## config.mk

```make
export PLATFORM = asap7
export DESIGN_NAME = ctrl_reg_bank
export DESIGN_NICKNAME = d
export VERILOG_FILES = /design/src/rtl/ctrl_reg_bank.sv
export SDC_FILE = /design/constraint.sdc
export NUM_CORES = 1
export LEC_CHECK = 0
export ABC_CLOCK_PERIOD_IN_PS = 440
export BUFFER_PORTS_ARGS = -buffer_cell BUFx2_ASAP7_75t_R
export CORE_ASPECT_RATIO = 1.2
export CORE_MARGIN = 1.5
export CORE_UTILIZATION = 58
export CORNER = TC
export DETAILED_ROUTE_END_ITERATION = 6
export PLACE_DENSITY = 0.92
export SLEW_MARGIN = 20
export SYNTH_ARGS = -nofsm -noshare
export SYNTH_HDL_FRONTEND = slang
export SYNTH_SLANG_ARGS = --single-unit
```

## constraint.sdc

```tcl
# times in ps, capacitances in fF
create_clock -name clock -period 440 [get_ports clock]
set_input_delay 66 -clock clock [delete_from_list [all_inputs] [get_ports clock]]
set_output_delay 66 -clock clock [all_outputs]
set_load 2 [all_outputs]
```

## src/rtl/ctrl_reg_bank.sv

```systemverilog
// ---------------------------------------------------------------------------
// ctrl_reg_bank
//
// Control/status register bank that sits between a bus master's simple
// address/strobe bus and a set of datapath channels. It holds one control
// word per channel, an interrupt mask, and an event status register with
// write-1-to-clear semantics. It also produces a registered, maskable
// interrupt.
//
// Word-indexed address map:
//   0       ID          read-only identification word (writes ignored)
//   1       LOCK        only with CTRL_REG_BANK_LOCK_EN, otherwise unmapped
//   2       IRQ_MASK    bits [NUM_CH-1:0]
//   3       IRQ_STATUS  set by event_in, write 1 to clear
//   16+n    CH_CTRL[n]  bits [CH_W-1:0], n < NUM_CH
//   Any other index is unmapped: reads return 0 and any access pulses
//   access_error.
//
// Optional feature macro: CTRL_REG_BANK_LOCK_EN
//   When defined, bit 0 at index 1 is a sticky lock that only reset clears.
//   While the lock is set, writes to IRQ_MASK and CH_CTRL are discarded and
//   flagged on access_error. IRQ_STATUS clears are still accepted.
//
// Ports:
//   clock         rising-edge clock
//   reset         asynchronous, active-low reset
//   address       word index of the current access
//   write_enable  write strobe
//   write_data    write payload
//   read_enable   read strobe
//   read_data     registered read result; holds its value between reads
//   read_valid    one-cycle pulse that qualifies read_data
//   access_error  one-cycle pulse for an unmapped or locked access
//   event_in      per-channel event pulses
//   ch_ctrl       channel n control word at bits [n*CH_W +: CH_W]
//   irq           registered OR of (IRQ_STATUS & IRQ_MASK)
// ---------------------------------------------------------------------------
module ctrl_reg_bank #(
  parameter int          ADDR_W   = 8,
  parameter int          DATA_W   = 32,
  parameter int          NUM_CH   = 4,
  parameter int          CH_W     = 16,
  parameter logic [31:0] ID_VALUE = 32'h0002_0001
) (
  input  logic                   clock,
  input  logic                   reset,
  input  logic [ADDR_W-1:0]      address,
  input  logic                   write_enable,
  input  logic [DATA_W-1:0]      write_data,
  input  logic                   read_enable,
  output logic [DATA_W-1:0]      read_data,
  output logic                   read_valid,
  output logic                   access_error,
  input  logic [NUM_CH-1:0]      event_in,
  output logic [NUM_CH*CH_W-1:0] ch_ctrl,
  output logic                   irq
);

  localparam int CH_BASE = 16;

  logic [NUM_CH-1:0]      mask_q;
  logic [NUM_CH-1:0]      status_q;
  logic [NUM_CH*CH_W-1:0] ch_q;
  logic                   lock_q;

  logic                   is_id;
  logic                   is_lock;
  logic                   is_mask;
  logic                   is_status;
  logic [NUM_CH-1:0]      ch_hit;
  logic                   mapped;
  logic                   protected_hit;
  logic                   write_ok;
  logic [NUM_CH-1:0]      clear_bits;
  logic [DATA_W-1:0]      rd_value;

  // Every write_data bit feeds this reduction, so partial use of the bus
  // under narrow parameterisations does not read as a dangling input.
  logic                   unused_write_bits;
  assign unused_write_bits = ^write_data;

`ifndef CTRL_REG_BANK_LOCK_EN
  assign lock_q = 1'b0;
`endif

  // Address decode and read mux. The read value comes from the current
  // register contents, so a read issued together with a write returns the
  // value that was there before the write.
  always_comb begin
    is_id     = (address == ADDR_W'(0));
`ifdef CTRL_REG_BANK_LOCK_EN
    is_lock   = (address == ADDR_W'(1));
`else
    is_lock   = 1'b0;
`endif
    is_mask   = (address == ADDR_W'(2));
    is_status = (address == ADDR_W'(3));
    ch_hit    = '0;
    for (int n = 0; n < NUM_CH; n++) begin
      ch_hit[n] = (address == ADDR_W'(CH_BASE + n));
    end
    mapped        = is_id | is_lock | is_mask | is_status | (|ch_hit);
    protected_hit = is_mask | (|ch_hit);
    write_ok      = write_enable & ~(lock_q & protected_hit);
    clear_bits    = (write_enable & is_status) ? write_data[NUM_CH-1:0] : '0;

    rd_value = '0;
    if (is_id)     rd_value = ID_VALUE[DATA_W-1:0];
    if (is_lock)   rd_value[0] = lock_q;
    if (is_mask)   rd_value[NUM_CH-1:0] = mask_q;
    if (is_status) rd_value[NUM_CH-1:0] = status_q;
    for (int n = 0; n < NUM_CH; n++) begin
      if (ch_hit[n]) rd_value[CH_W-1:0] = ch_q[n*CH_W +: CH_W];
    end
  end

  // Register state and registered outputs. In IRQ_STATUS, a new event is
  // ORed in after the W1C clear, so a set in the same cycle wins. irq is
  // built from the pre-edge status and mask, which puts two edges between
  // an event and the irq change.
  always_ff @(posedge clock or negedge reset) begin
    if (!reset) begin
      read_data    <= '0;
      read_valid   <= 1'b0;
      access_error <= 1'b0;
      irq          <= 1'b0;
      mask_q       <= '0;
      status_q     <= '0;
      ch_q         <= '0;
`ifdef CTRL_REG_BANK_LOCK_EN
      lock_q       <= 1'b0;
`endif
    end else begin
      read_valid <= read_enable;
      if (read_enable) read_data <= rd_value;
      access_error <= ((read_enable | write_enable) & ~mapped)
                    | (write_enable & lock_q & protected_hit);
      if (write_ok & is_mask) mask_q <= write_data[NUM_CH-1:0];
      status_q <= (status_q & ~clear_bits) | event_in;
      for (int n = 0; n < NUM_CH; n++) begin
        if (write_ok & ch_hit[n]) ch_q[n*CH_W +: CH_W] <= write_data[CH_W-1:0];
      end
      irq <= |(status_q & mask_q);
`ifdef CTRL_REG_BANK_LOCK_EN
      if (write_enable & is_lock & write_data[0]) lock_q <= 1'b1;
`endif
    end
  end

  assign ch_ctrl = ch_q;

endmodule

```

# == After elaboration in Yosys (flattened, before gate mapping) ==
# Cells that the tools add are included.
# classes
n_eq_ne,6
muxes,8
n_bitwise,16
reduce_logical,3
# ops
op,n
$mux 16,4
$eq 8x5->1 const B,4
$mux 18,1
$eq 8x2->1 const B,2
$mux 4,3
$and 4x4->4,2
$logic_not 8->1,1
$reduce_or 4->1,2
$and 1x1->1,7
$not 4->4,1
$or 1x1->1,4
$or 4x4->4,1
$not 1->1,1
# word_totals
regBits,107
inputBits,48
output_inout_bits,99

# == Logic depth before layout (Yosys ltp) ==
# Gate-level depths: netlist of the first run.
# logic_depth
depth_word,8
depth_mapped,7
ltp_nobuf,5

# == Worst setup path before layout of the first run ==
# Ideal clock, no wire load.
# synth_timing
path_type,input -> register
startpoint,in address[5]
endpoint,reg read_data[15]
setup_ps,18.9
arrival_ps,273.8
path_slack_ps,147.3
path_stages,6
path_buffers,1
cell_sequence,OR5x1 > OR4x2 > BUFx6f > OA222x2 > NAND2x1 > OA21x2
# synth_between
elab_chain_len,5
# synth_rtl
element,line_no,source
start: declaration,47,"input logic [ADDR_W-1:0] address,"
$eq 8x5->1,100,ch_hit[n] = (address == ADDR_W'(CH_BASE + n));
$mux 16 (3 in a row),113,if (ch_hit[n]) rd_value[CH_W-1:0] = ch_q[n*CH_W +: CH_W];
$mux 16 (*),113,
end signal: assignment,135,if (read_enable) read_data <= rd_value;
end: declaration,51,"output logic [DATA_W-1:0] read_data,"
# Every way passes the cells marked *; elsewhere a longest branch is shown, timed or not.
# A chain may end at the register's enable or synchronous reset.

# == Worst setup path in the final report of the first run ==
# layout_timing
startpoint,in address[5]
endpoint,"reg ch_q[58], in the netlist ch_ctrl[58]"
# layout_between
elab_chain_len,2
# layout_rtl
element,line_no,source
$eq 8x5->1,100,
$and 1x1->1,141,if (write_ok & ch_hit[n]) ch_q[n*CH_W +: CH_W] <= write_data[CH_W-1:0];
end signal: indexed assignment,141,
end: declaration,63,logic [NUM_CH*CH_W-1:0] ch_q;
# Every way passes these cells.

==> results of run 1 <==
-- worst paths after layout --
kind	endpoint	slack, ps	startpoint	cells past startpoint
worst min-delay path	ch_ctrl[51]$_DFFE_PN0P_	12	reset	1
worst min register to register	read_data[12]$_DFFE_PN0P_	57	read_data[12]$_DFFE_PN0P_	1
min in group clock	status_q[1]$_DFF_PN0_	19	event_in[1]	2
max in group asynchronous	status_q[0]$_DFF_PN0_	309	reset	2
worst max-delay path	ch_ctrl[58]$_DFFE_PN0P_	140	address[5]	6
worst max register to register	read_data[10]$_DFFE_PN0P_	231	ch_ctrl[58]$_DFFE_PN0P_	5
-- critical path, cell delays in order --
cell and delay, ps:
BUFx2 18, OR5x1 63, OR2x2 42, OR3x2 92, NAND2x1 30, OA21x2 26
-- layout make-up --
type	instances	area, µm²
clock buffers	11	1.268
well taps	86	2.508
tie cells	107	4.680
repair buffers	120	8.894
inverters	89	3.893
fillers	573	31.87
flip-flops and latches	92	34.88
clock inverters	2	0.1458
multi-input cells	263	26.59
-- per-layer routing --
metal  GRT usage (%)  part of all wire, %  up-vias  wire length [µm]
M1                 -                    -     1842                 -
M2             22.32                   31     2688               487
M3             20.61                   51      496               816
M4             2.480                   13       89               210
M5             3.808                  5.0        0                79
M6                 0                    0        0                 0
M7                 0                    0        -                 0
-- registers in the layout, indices dropped and copies added, names as in the netlist --
| name | cells |
|---|---|
| mask_q | 4 |
| ch_ctrl | 64 |
| irq | 1 |
| read_valid | 1 |
| status_q | 4 |
| read_data | 17 |
| access_error | 1 |
-- power by group --
| part | switching (µW) | internal [µW] | total (µW) |
|---|---|---|---|
| registers | 12.8 | 215 | 228 |
| clock network | 77.2 | 54.0 | 131 |
| logic | 51.7 | 40.1 | 91.9 |
| total | 142 | 309 | 451 |
-- kinds of logic after synthesis --
family                 synth area share (%)
AOI/OAI and AO/OA                     22.43
DFF                                   50.96
buffers and inverters                 10.06
and+or+nand+nor                       16.43
other                                0.1278
-- cells in the final DEF, fill, tap and decap left out --
cell	netlist	layout
TIELOx1	1	15
OAI21x1	1	1
OR3x1	7	7
OA22x2	7	7
NAND2x1	35	35
OA21x2	33	33
AO21x1	60	60
AND3x1	1	1
OA222x2	11	11
AOI21x1	8	8
INVx1	89	89
AND3x4	1	1
AND4x1	1	1
OR3x2	2	2
BUFx4	0	9
OR4x1	2	2
INVx3	0	2
OR2x2	11	11
OAI22x1	1	1
BUFx8	0	2
DFFASRHQNx1	92	92
BUFx3	7	5
AO221x2	3	3
OA211x2	9	9
BUFx2	25	114
AO21x2	1	1
OR5x1	2	2
BUFx6f	3	1
TIEHIx1	1	92
AND2x2	25	25
NOR2x1	34	34
AO221x1	1	1
NOR2x2	2	2
OR4x2	1	1
AOI221x1	4	4
-- per-stage QoR --
step / cells / instance area [µm²] / worst slack, ps / utilization [%] / hold slack, ps
2_1_floorplan: 587 / 73.03 / 147.3 / - / 44.84
3_3_place_gp: 757 / 81.44 / 83.58 / 70.99 / 57.15
3_5_place_dp: 757 / 81.44 / 78.71 / 70.99 / 58.24
4_1_cts: 770 / 82.86 / 146.1 / 72.22 / 16.06
5_1_grt: 770 / 82.86 / 137.2 / 72.22 / 12.97
6_report: 770 / 82.86 / 140.0 / 72.22 / 11.73
==> impl_metrics.yaml, run 1 <==
outcome:
  outcome: "finished, final reports clean"
grt:
  grt_pass1_wl_mm: 2.491
  grt-ovfl-total: 0
  grt_max_degree: 52
  grt_pass1_vias: 4809
  grt_usage_pct: 10.07
timing:
  setup_tns_ps: 0
  period_share_pct: 68.18
  finalHoldViolations: 0
  worst_pin_slew_ps: 154.0
  rsz0062_at_grt: "no"
  min_period_ps: 300.0
  slew_headroom_pct: 51.86
  setup_viol: 0
  clock.fmax_ghz: 3.333
  drv_slew: 0
  skew_ps: 4.631
routing:
  vias_per_cell: 6.643
  drc: 0
  drt_first_pass_iters: 4
  ant_nets: 0
  vias: 5115
  routed_wl_mm: 1.593
  drt_iter0_markers: 145
  wl_per_cell_um: 2.069
clock_tree:
  cts.clk_slew.worst_paths_ps: 24
  cts_made_buffers: 9
  cts_setup_buffers: 0
  hold_buffers: 0
  clkLatencyLatePin_ps: 65
  cts_resized: 0
  cts_tree: "done"
  cts.sinks: 92
  clockRootBuffer: "BUFx4"
  clk_path_buf_depth: 2
  htreeDepth: 3
setup_path:
  cp-end-kind: "flop"
  critPathArrivalTime_ps: 346
  crit_required_ps: 486
  crit_fanout: 32
  path_class: "input port to flop"
  start_kind: "input port"
worst_hold_path:
  hold_path.class: "input port to async pin"
logic_synthesis:
  yosysMostFrequentCell: "DFFASRHQNx1"
  synth_area_leaders: "DFFASRHQNx1 (51%), AO21x1 (7.7%), INVx1 (5.7%)"
  yosysWarnings: 1
  postSynthAreaPerCell_um2: 0.1420
  synth-seq-area-share_pct: 50.96
  ys_ff_latch: 92
  ys.flop_type: "DFFASRHQNx1"
  async_reset_ff_share_pct: 100.0
  synth_area_um2: 68.44
  yosys.area.top_type_share_pct: 50.96
  synthTopCellsByCount: "DFFASRHQNx1 (92), INVx1 (89), AO21x1 (60)"
  synth_cell_types: 33
  yosysTopAreaCell: "DFFASRHQNx1"
  synthCells: 482
die:
  dieArea_um2: 192.4
  io_pins: 147
  fp.dieH_um: 14.90
  core_um2: 114.7
  start_util_pct: 59.65
  fp.dieW_um: 12.92
  core.rowCount: 43
pwr:
  p_leak_uw: 0.06529
  ir_worst_vdd_uv: 3400
  p_per_area_nw_per_um2: 5441
  p_total_uw: 450.8
place:
  dp_hpwl_mm: 1.210
  gp_congestion: 0.5606
  io_buffers: 115
finish:
  antenna_cells: 0
  final_nets: 730
  drive_gt1_share_pct: 34.94
  syn_to_final_growth_pct: 21.07
flow_run:
  drv_cap: 0
No activity file was read; power rests on OpenSTA's default activity.
==> run 2, diff against run 1 <==
Settings changed: ABC_AREA set to 1, ABC_CLOCK_PERIOD_IN_PS 440 to 300, CORE_UTILIZATION 58 to 54, PLACE_DENSITY 0.92 to 0.87.
Clock period 440 ps to 300 ps, I/O delays scaled along.
==> run 2 against run 1 <==
Net effect:
- synthesized cell count up 6.2%
- largest cell class unchanged
- die area up 9.3%
- via count up 1.1%
- wire length increased by 1.1%
==> impl_metrics.yaml, run 2 <==
setup_path:
  path_class: "flop to output pin"
  start_kind: "flop"
  path_cells: "INVx1, BUFx2"
  reg2reg_to: "read_data[0]$_DFFE_PN0P_"
  slowest_stage: "DFFASRHQNx1"
  critPathArrivalTime_ps: 187
  r2r_setup_slack_ps: 129
  crit_required_ps: 255
  r2r_cells: 5
  cp-end-kind: "output pin"
  crit_fanout: 3
  worst_path_largest_cell_delay_ps: 79
  crit-reg2reg-launch: "ch_ctrl[0]$_DFFE_PN0P_"
place:
  io_buffers: 115
  gp_congestion: 0.5628
  dp_hpwl_mm: 1.246
  place_ws_ps: 35.01
  dpl_cell_area_um2: 85.02
die:
  io_pins: 147
  core.rowCount: 46
  start_util_pct: 54.81
  fp.dieW_um: 13.49
  fp.dieH_um: 15.59
  core_um2: 130.1
  dieArea_um2: 210.3
logic_synthesis:
  yosysTopAreaCell: "DFFASRHQNx1"
  yosysWarnings: 1
  synthTopCellsByCount: "INVx1 (114), DFFASRHQNx1 (92), NOR2x1 (83)"
  ys_ff_latch: 92
  yosys.area.top_type_share_pct: 48.91
  ys.flop_type: "DFFASRHQNx1"
  yosysMostFrequentCell: "INVx1"
  synth-seq-area-share_pct: 48.91
  async_reset_ff_share_pct: 100.0
  synthCells: 512
  synth_area_um2: 71.31
  synth_area_leaders: "DFFASRHQNx1 (49%), NOR2x1 (10%), INVx1 (7.0%)"
  postSynthAreaPerCell_um2: 0.1393
  synth_cell_types: 30
outcome:
  outcome: "finished, final reports clean"
clock_tree:
  cts.sinks: 92
  cts.clk_slew.worst_paths_ps: 27
  cts_made_buffers: 9
  cts_resized: 0
  htreeDepth: 3
  cts_tree: "done"
  clk_path_buf_depth: 2
  clkLatencyLatePin_ps: 65
  clockRootBuffer: "BUFx4"
worst_hold_path:
  hold-path-endpoint: "ch_ctrl[1]$_DFFE_PN0P_"
  min_from: "write_data[1]"
  holdPathStages: 2
  hold_path.class: "input port to flop"
grt:
  grt_max_degree: 47
  grt_pass1_vias: 4843
  grt_pass1_wl_mm: 2.492
  grt_usage_pct: 9.344
  grt-ovfl-total: 0
finish:
  mostFrequentLayoutCells: "BUFx2 (135), INVx1 (114), DFFASRHQNx1 (92), TIEHIx1 (92), NOR2x1 (83)"
  drive_gt1_share_pct: 28.03
  final_area_um2: 87.79
  syn_to_final_growth_pct: 23.10
  largest_reg_flops: 64
  final_nets: 787
  antenna_cells: 0
  layout_commonest_cell: "BUFx2"
routing:
  routed_wl_mm: 1.610
  vias: 5170
  drt_first_pass_iters: 3
  vias_per_cell: 6.199
  wl_per_cell_um: 1.930
  drt_iter0_markers: 99
  ant_nets: 0
  drc: 0
timing:
  setup_tns_ps: 0
  worst_pin_slew_ps: 158.6
  postLayoutSetupSlackWorst_ps: 67.90
  clock.fmax_ghz: 4.308
  skew_ps: 4.687
  min_period_ps: 232.1
  setup_viol: 0
  period_share_pct: 77.37
  drv_slew: 0
  rsz0062_at_grt: "no"
  finalHoldViolations: 0
  slew_headroom_pct: 50.43
pwr:
  p_leak_uw: 0.06459
  ir_worst_vdd_uv: 2789
  p_per_area_nw_per_um2: 6926
flow_run:
  drv_cap: 0
run 2: changes by cell type after synthesis, moves of 9 or more:
cell     before  now
OA21x2       33    1
AND2x2       25    3
AOI22x1       0   20
AO21x2        1   24
AOI21x1       8   23
NOR2x1       34   83
OR2x2        11    0
OA211x2       9    0
OA222x2      11    0
NAND2x1      35   10
OAI21x1       1   17
INVx1        89  114
run 2: final cells by class:
cell class,count,area (µm²)
Fill cell,706,42.33
Sequential cell,92,34.88
Multi-Input combinational cell,265,27.72
Timing Repair Buffer,147,11.27
Inverter,117,5.176
Tie cell,107,4.680
Tap cell,92,2.683
Clock buffer,12,1.239
Clock inverter,2,0.1458
run 2: worst max path at each step:
stage          depth (start not counted)                        end                    from  slack [ps]
2_1_floorplan                          8     ch_ctrl[1]$_DFFE_PN0P_              address[2]          73
3_3_place_gp                           5    ch_ctrl[56]$_DFFE_PN0P_              address[2]          37
3_5_place_dp                           7  read_data[14]$_DFFE_PN0P_              address[2]          35
4_1_cts                                2                 ch_ctrl[7]  ch_ctrl[7]$_DFFE_PN0P_          73
5_1_grt                                2                 ch_ctrl[1]  ch_ctrl[1]$_DFFE_PN0P_          62
6_report                               2                 ch_ctrl[1]  ch_ctrl[1]$_DFFE_PN0P_          68
run 2: critical path: cells and delay by family, from the launching register on:
kind | cells | cell delay [ps]
buf+inv | 2 | 43
flops | 1 | 79
run 2: logic make-up after synthesis:
| family | Yosys count | synth area share (%) |
|---|---|---|
| other | 2 | 0.1227 |
| AO/OA/AOI/OAI | 147 | 22.41 |
| buffers and inverters | 153 | 12.10 |
| flip-flops | 92 | 48.91 |
| AND/OR/NAND/NOR | 118 | 16.46 |
run 2: where the power goes:
group	internal, µW	switching, µW	leakage (µW)
logic	51.7	81.8	0.0481
registers	273	13.1	0.0149
clock network	74.6	113	0.00160
run 2: routing by layer:
layer,routed length (µm),GRT usage [%]
M7,0,0
M6,0,0
M5,68,2.683
M4,193,3.345
M3,855,20.51
M2,493,18.79
run 2: what timing repair did:
item / in CTS / in global routing
setup endpoints to repair: 0 / 0
hold buffers: 7 / 12
hold endpoints to repair: 25 / 12
setup buffers: 0 / 0
run 2: metrics by stage:
| stage | hold slack (ps) | total power (µW) | utilization, % | instances |
|---|---|---|---|---|
| 2_1_floorplan | 23.84 | 377.0 | - | 617 |
| 3_3_place_gp | 52.16 | 421.8 | 65.34 | 801 |
| 3_5_place_dp | 52.66 | 423.7 | 65.34 | 801 |
| 4_1_cts | 0.5014 | 606.1 | 66.80 | 822 |
| 5_1_grt | 1.936 | 627.5 | 67.47 | 834 |
| 6_report | 4.929 | 608.0 | 67.47 | 834 |
==> run 3, diff against run 2 <==
Settings changed: ABC_CLOCK_PERIOD_IN_PS 300 to 200, CORE_UTILIZATION 54 to 49, PLACE_DENSITY 0.87 to 0.83.
Clock period 300 ps to 200 ps, I/O delays scaled along.
==> run 3 against run 2 <==
Net effect:
- the flow now finishes with violations (negative setup slack)
- total power increased by 66%
- setup slack worse by 72 ps
- sequential share of layout area decreased by 6.1 points
- count of clock-buffer cells in the layout down 1
- via count grew 16%
- final cell count rose by 18%
- sequential power increased by 49%
- critical path type unchanged
==> impl_metrics.yaml, run 3 (synthesis results as in run 2) <==
outcome:
  outcome: "complete, but fails checks"
  violations: "negative setup slack"
grt:
  grt_pass1_wl_mm: 2.809
  grt_usage_pct: 9.806
  grt_pass1_vias: 5541
  grt_max_degree: 39
  grt-ovfl-total: 0
clock_tree:
  clockRootBuffer: "BUFx4"
  cts.sinks: 92
  clk_path_buf_depth: 2
  cts_tree: "done"
  cts.clk_slew.worst_paths_ps: 27
  clkLatencyLatePin_ps: 66
  cts_made_buffers: 9
  htreeDepth: 3
die:
  fp.dieW_um: 14.01
  core_um2: 142.1
  io_pins: 147
  fp.dieH_um: 16.21
  dieArea_um2: 227.2
  core.rowCount: 48
  start_util_pct: 50.19
setup_path:
  path_class: "flop to output pin"
  crit_required_ps: 170
  crit_fanout: 2
  critPathArrivalTime_ps: 175
  r2r_cells: 6
  start_kind: "flop"
  cp-end-kind: "output pin"
finish:
  mostFrequentLayoutCells: "BUFx3 (166), DFFASRHQNx1 (92), TIEHIx1 (92)"
  fill_cells: 635
  final_area_um2: 103.6
  antenna_cells: 0
  largest_reg_flops: 64
  syn_to_final_growth_pct: 45.33
  final_nets: 928
  drive_gt1_share_pct: 44.68
  layout.cells.non_filler: 980
  layout_commonest_cell: "BUFx3"
pwr:
  p_per_area_nw_per_um2: 9763
  ir_worst_vdd_uv: 3981
  p_leak_uw: 0.09883
timing:
  period_share_pct: 102.3
  clock.fmax_ghz: 4.889
  setup_viol: 13
  worst_pin_slew_ps: 75.65
  rsz0062_at_grt: "yes"
  slew_headroom_pct: 76.36
  finalHoldViolations: 0
  drv_slew: 0
  min_period_ps: 204.5
  postLayoutSetupSlackWorst_ps: -4.535
  skew_ps: 4.048
routing:
  routed_wl_mm: 1.917
  ant_nets: 0
  drt_first_pass_iters: 3
  drc: 0
  vias_per_cell: 6.101
  vias: 5979
  wl_per_cell_um: 1.956
  drt_iter0_markers: 129
worst_hold_path:
  hold_path.class: "input port to flop"
  holdPathStages: 3
place:
  dp_hpwl_mm: 1.347
  place_ws_ps: -35.42
  io_buffers: 115
  dp.cells: 827
  dpl_cell_area_um2: 87.58
  gp_congestion: 0.5599
flow_run:
  drv_cap: 0
[run 3: repair_timing]
item	CTS	global route
endpoints found under the hold margin	37	6
hold buffers	32	6
pin swaps	0	0
setup endpoints to repair	72	78
setup buffers	53	47
resized for setup	53	85
[run 3: through the flow]
| step | hold slack (ps) | TNS (ps) | util, % | power (µW) |
|---|---|---|---|---|
| 4_1_cts | 0.09290 | -24.55 | 68.13 | 965.1 |
| 6_report | 2.856 | -15.37 | 72.95 | 1012 |
| 5_1_grt | 0.4433 | -209.0 | 72.95 | 1042 |
| 3_3_place_gp | 35.27 | -1941 | 61.65 | 638.4 |
| 2_1_floorplan | 8.837 | -203.6 | - | 565.5 |
| 3_5_place_dp | 35.63 | -2127 | 61.65 | 641.8 |
[run 3: cell type report]
class | count | area, µm² | area share [%]
inverters | 117 | 5.832 | 5.627
flip-flops and latches | 92 | 34.88 | 33.65
repair buffers | 288 | 26.26 | 25.34
clock inverters | 4 | 0.3062 | 0.2954
well taps | 96 | 2.799 | 2.701
multi-input cells | 265 | 27.72 | 26.74
clock buffers | 11 | 1.166 | 1.125
tie cells | 107 | 4.680 | 4.516
[run 3: per-layer routing]
layer	share of wire, %	vias to the layer above	wire length [µm]	track usage [%]
M1	-	2196	-	-
M4	13	82	242	2.787
M7	0	-	0	0
M2	30	3184	567	19.35
M6	0	0	0	0
M5	3.7	0	70	3.032
M3	54	517	1037	22.19
[run 3: where the power goes]
part	switching, µW	internal [µW]	total, µW
Sequential	17.8	410	427
Clock	182	111	294
Combinational	148	143	291
Total	348	663	1010
[run 3: worst max-delay path, stage by stage (launching register included)]
cell         delay (ps)
DFFASRHQNx1          66
INVx1                20
BUFx3                23
[run 3: final timing paths]
| check | start | end | slack, ps |
|---|---|---|---|
| max in group asynchronous | reset | ch_ctrl[54]$_DFFE_PN0P_ | 155 |
| min in group asynchronous | reset | ch_ctrl[5]$_DFFE_PN0P_ | 9 |
| worst max-delay path | ch_ctrl[48]$_DFFE_PN0P_ | ch_ctrl[48] | -5 |
| worst max register to register | ch_ctrl[0]$_DFFE_PN0P_ | read_data[0]$_DFFE_PN0P_ | 17 |
| worst min-delay path | write_data[8] | ch_ctrl[8]$_DFFE_PN0P_ | 3 |
| worst min register to register | ch_ctrl[31]$_DFFE_PN0P_ | ch_ctrl[31]$_DFFE_PN0P_ | 74 |
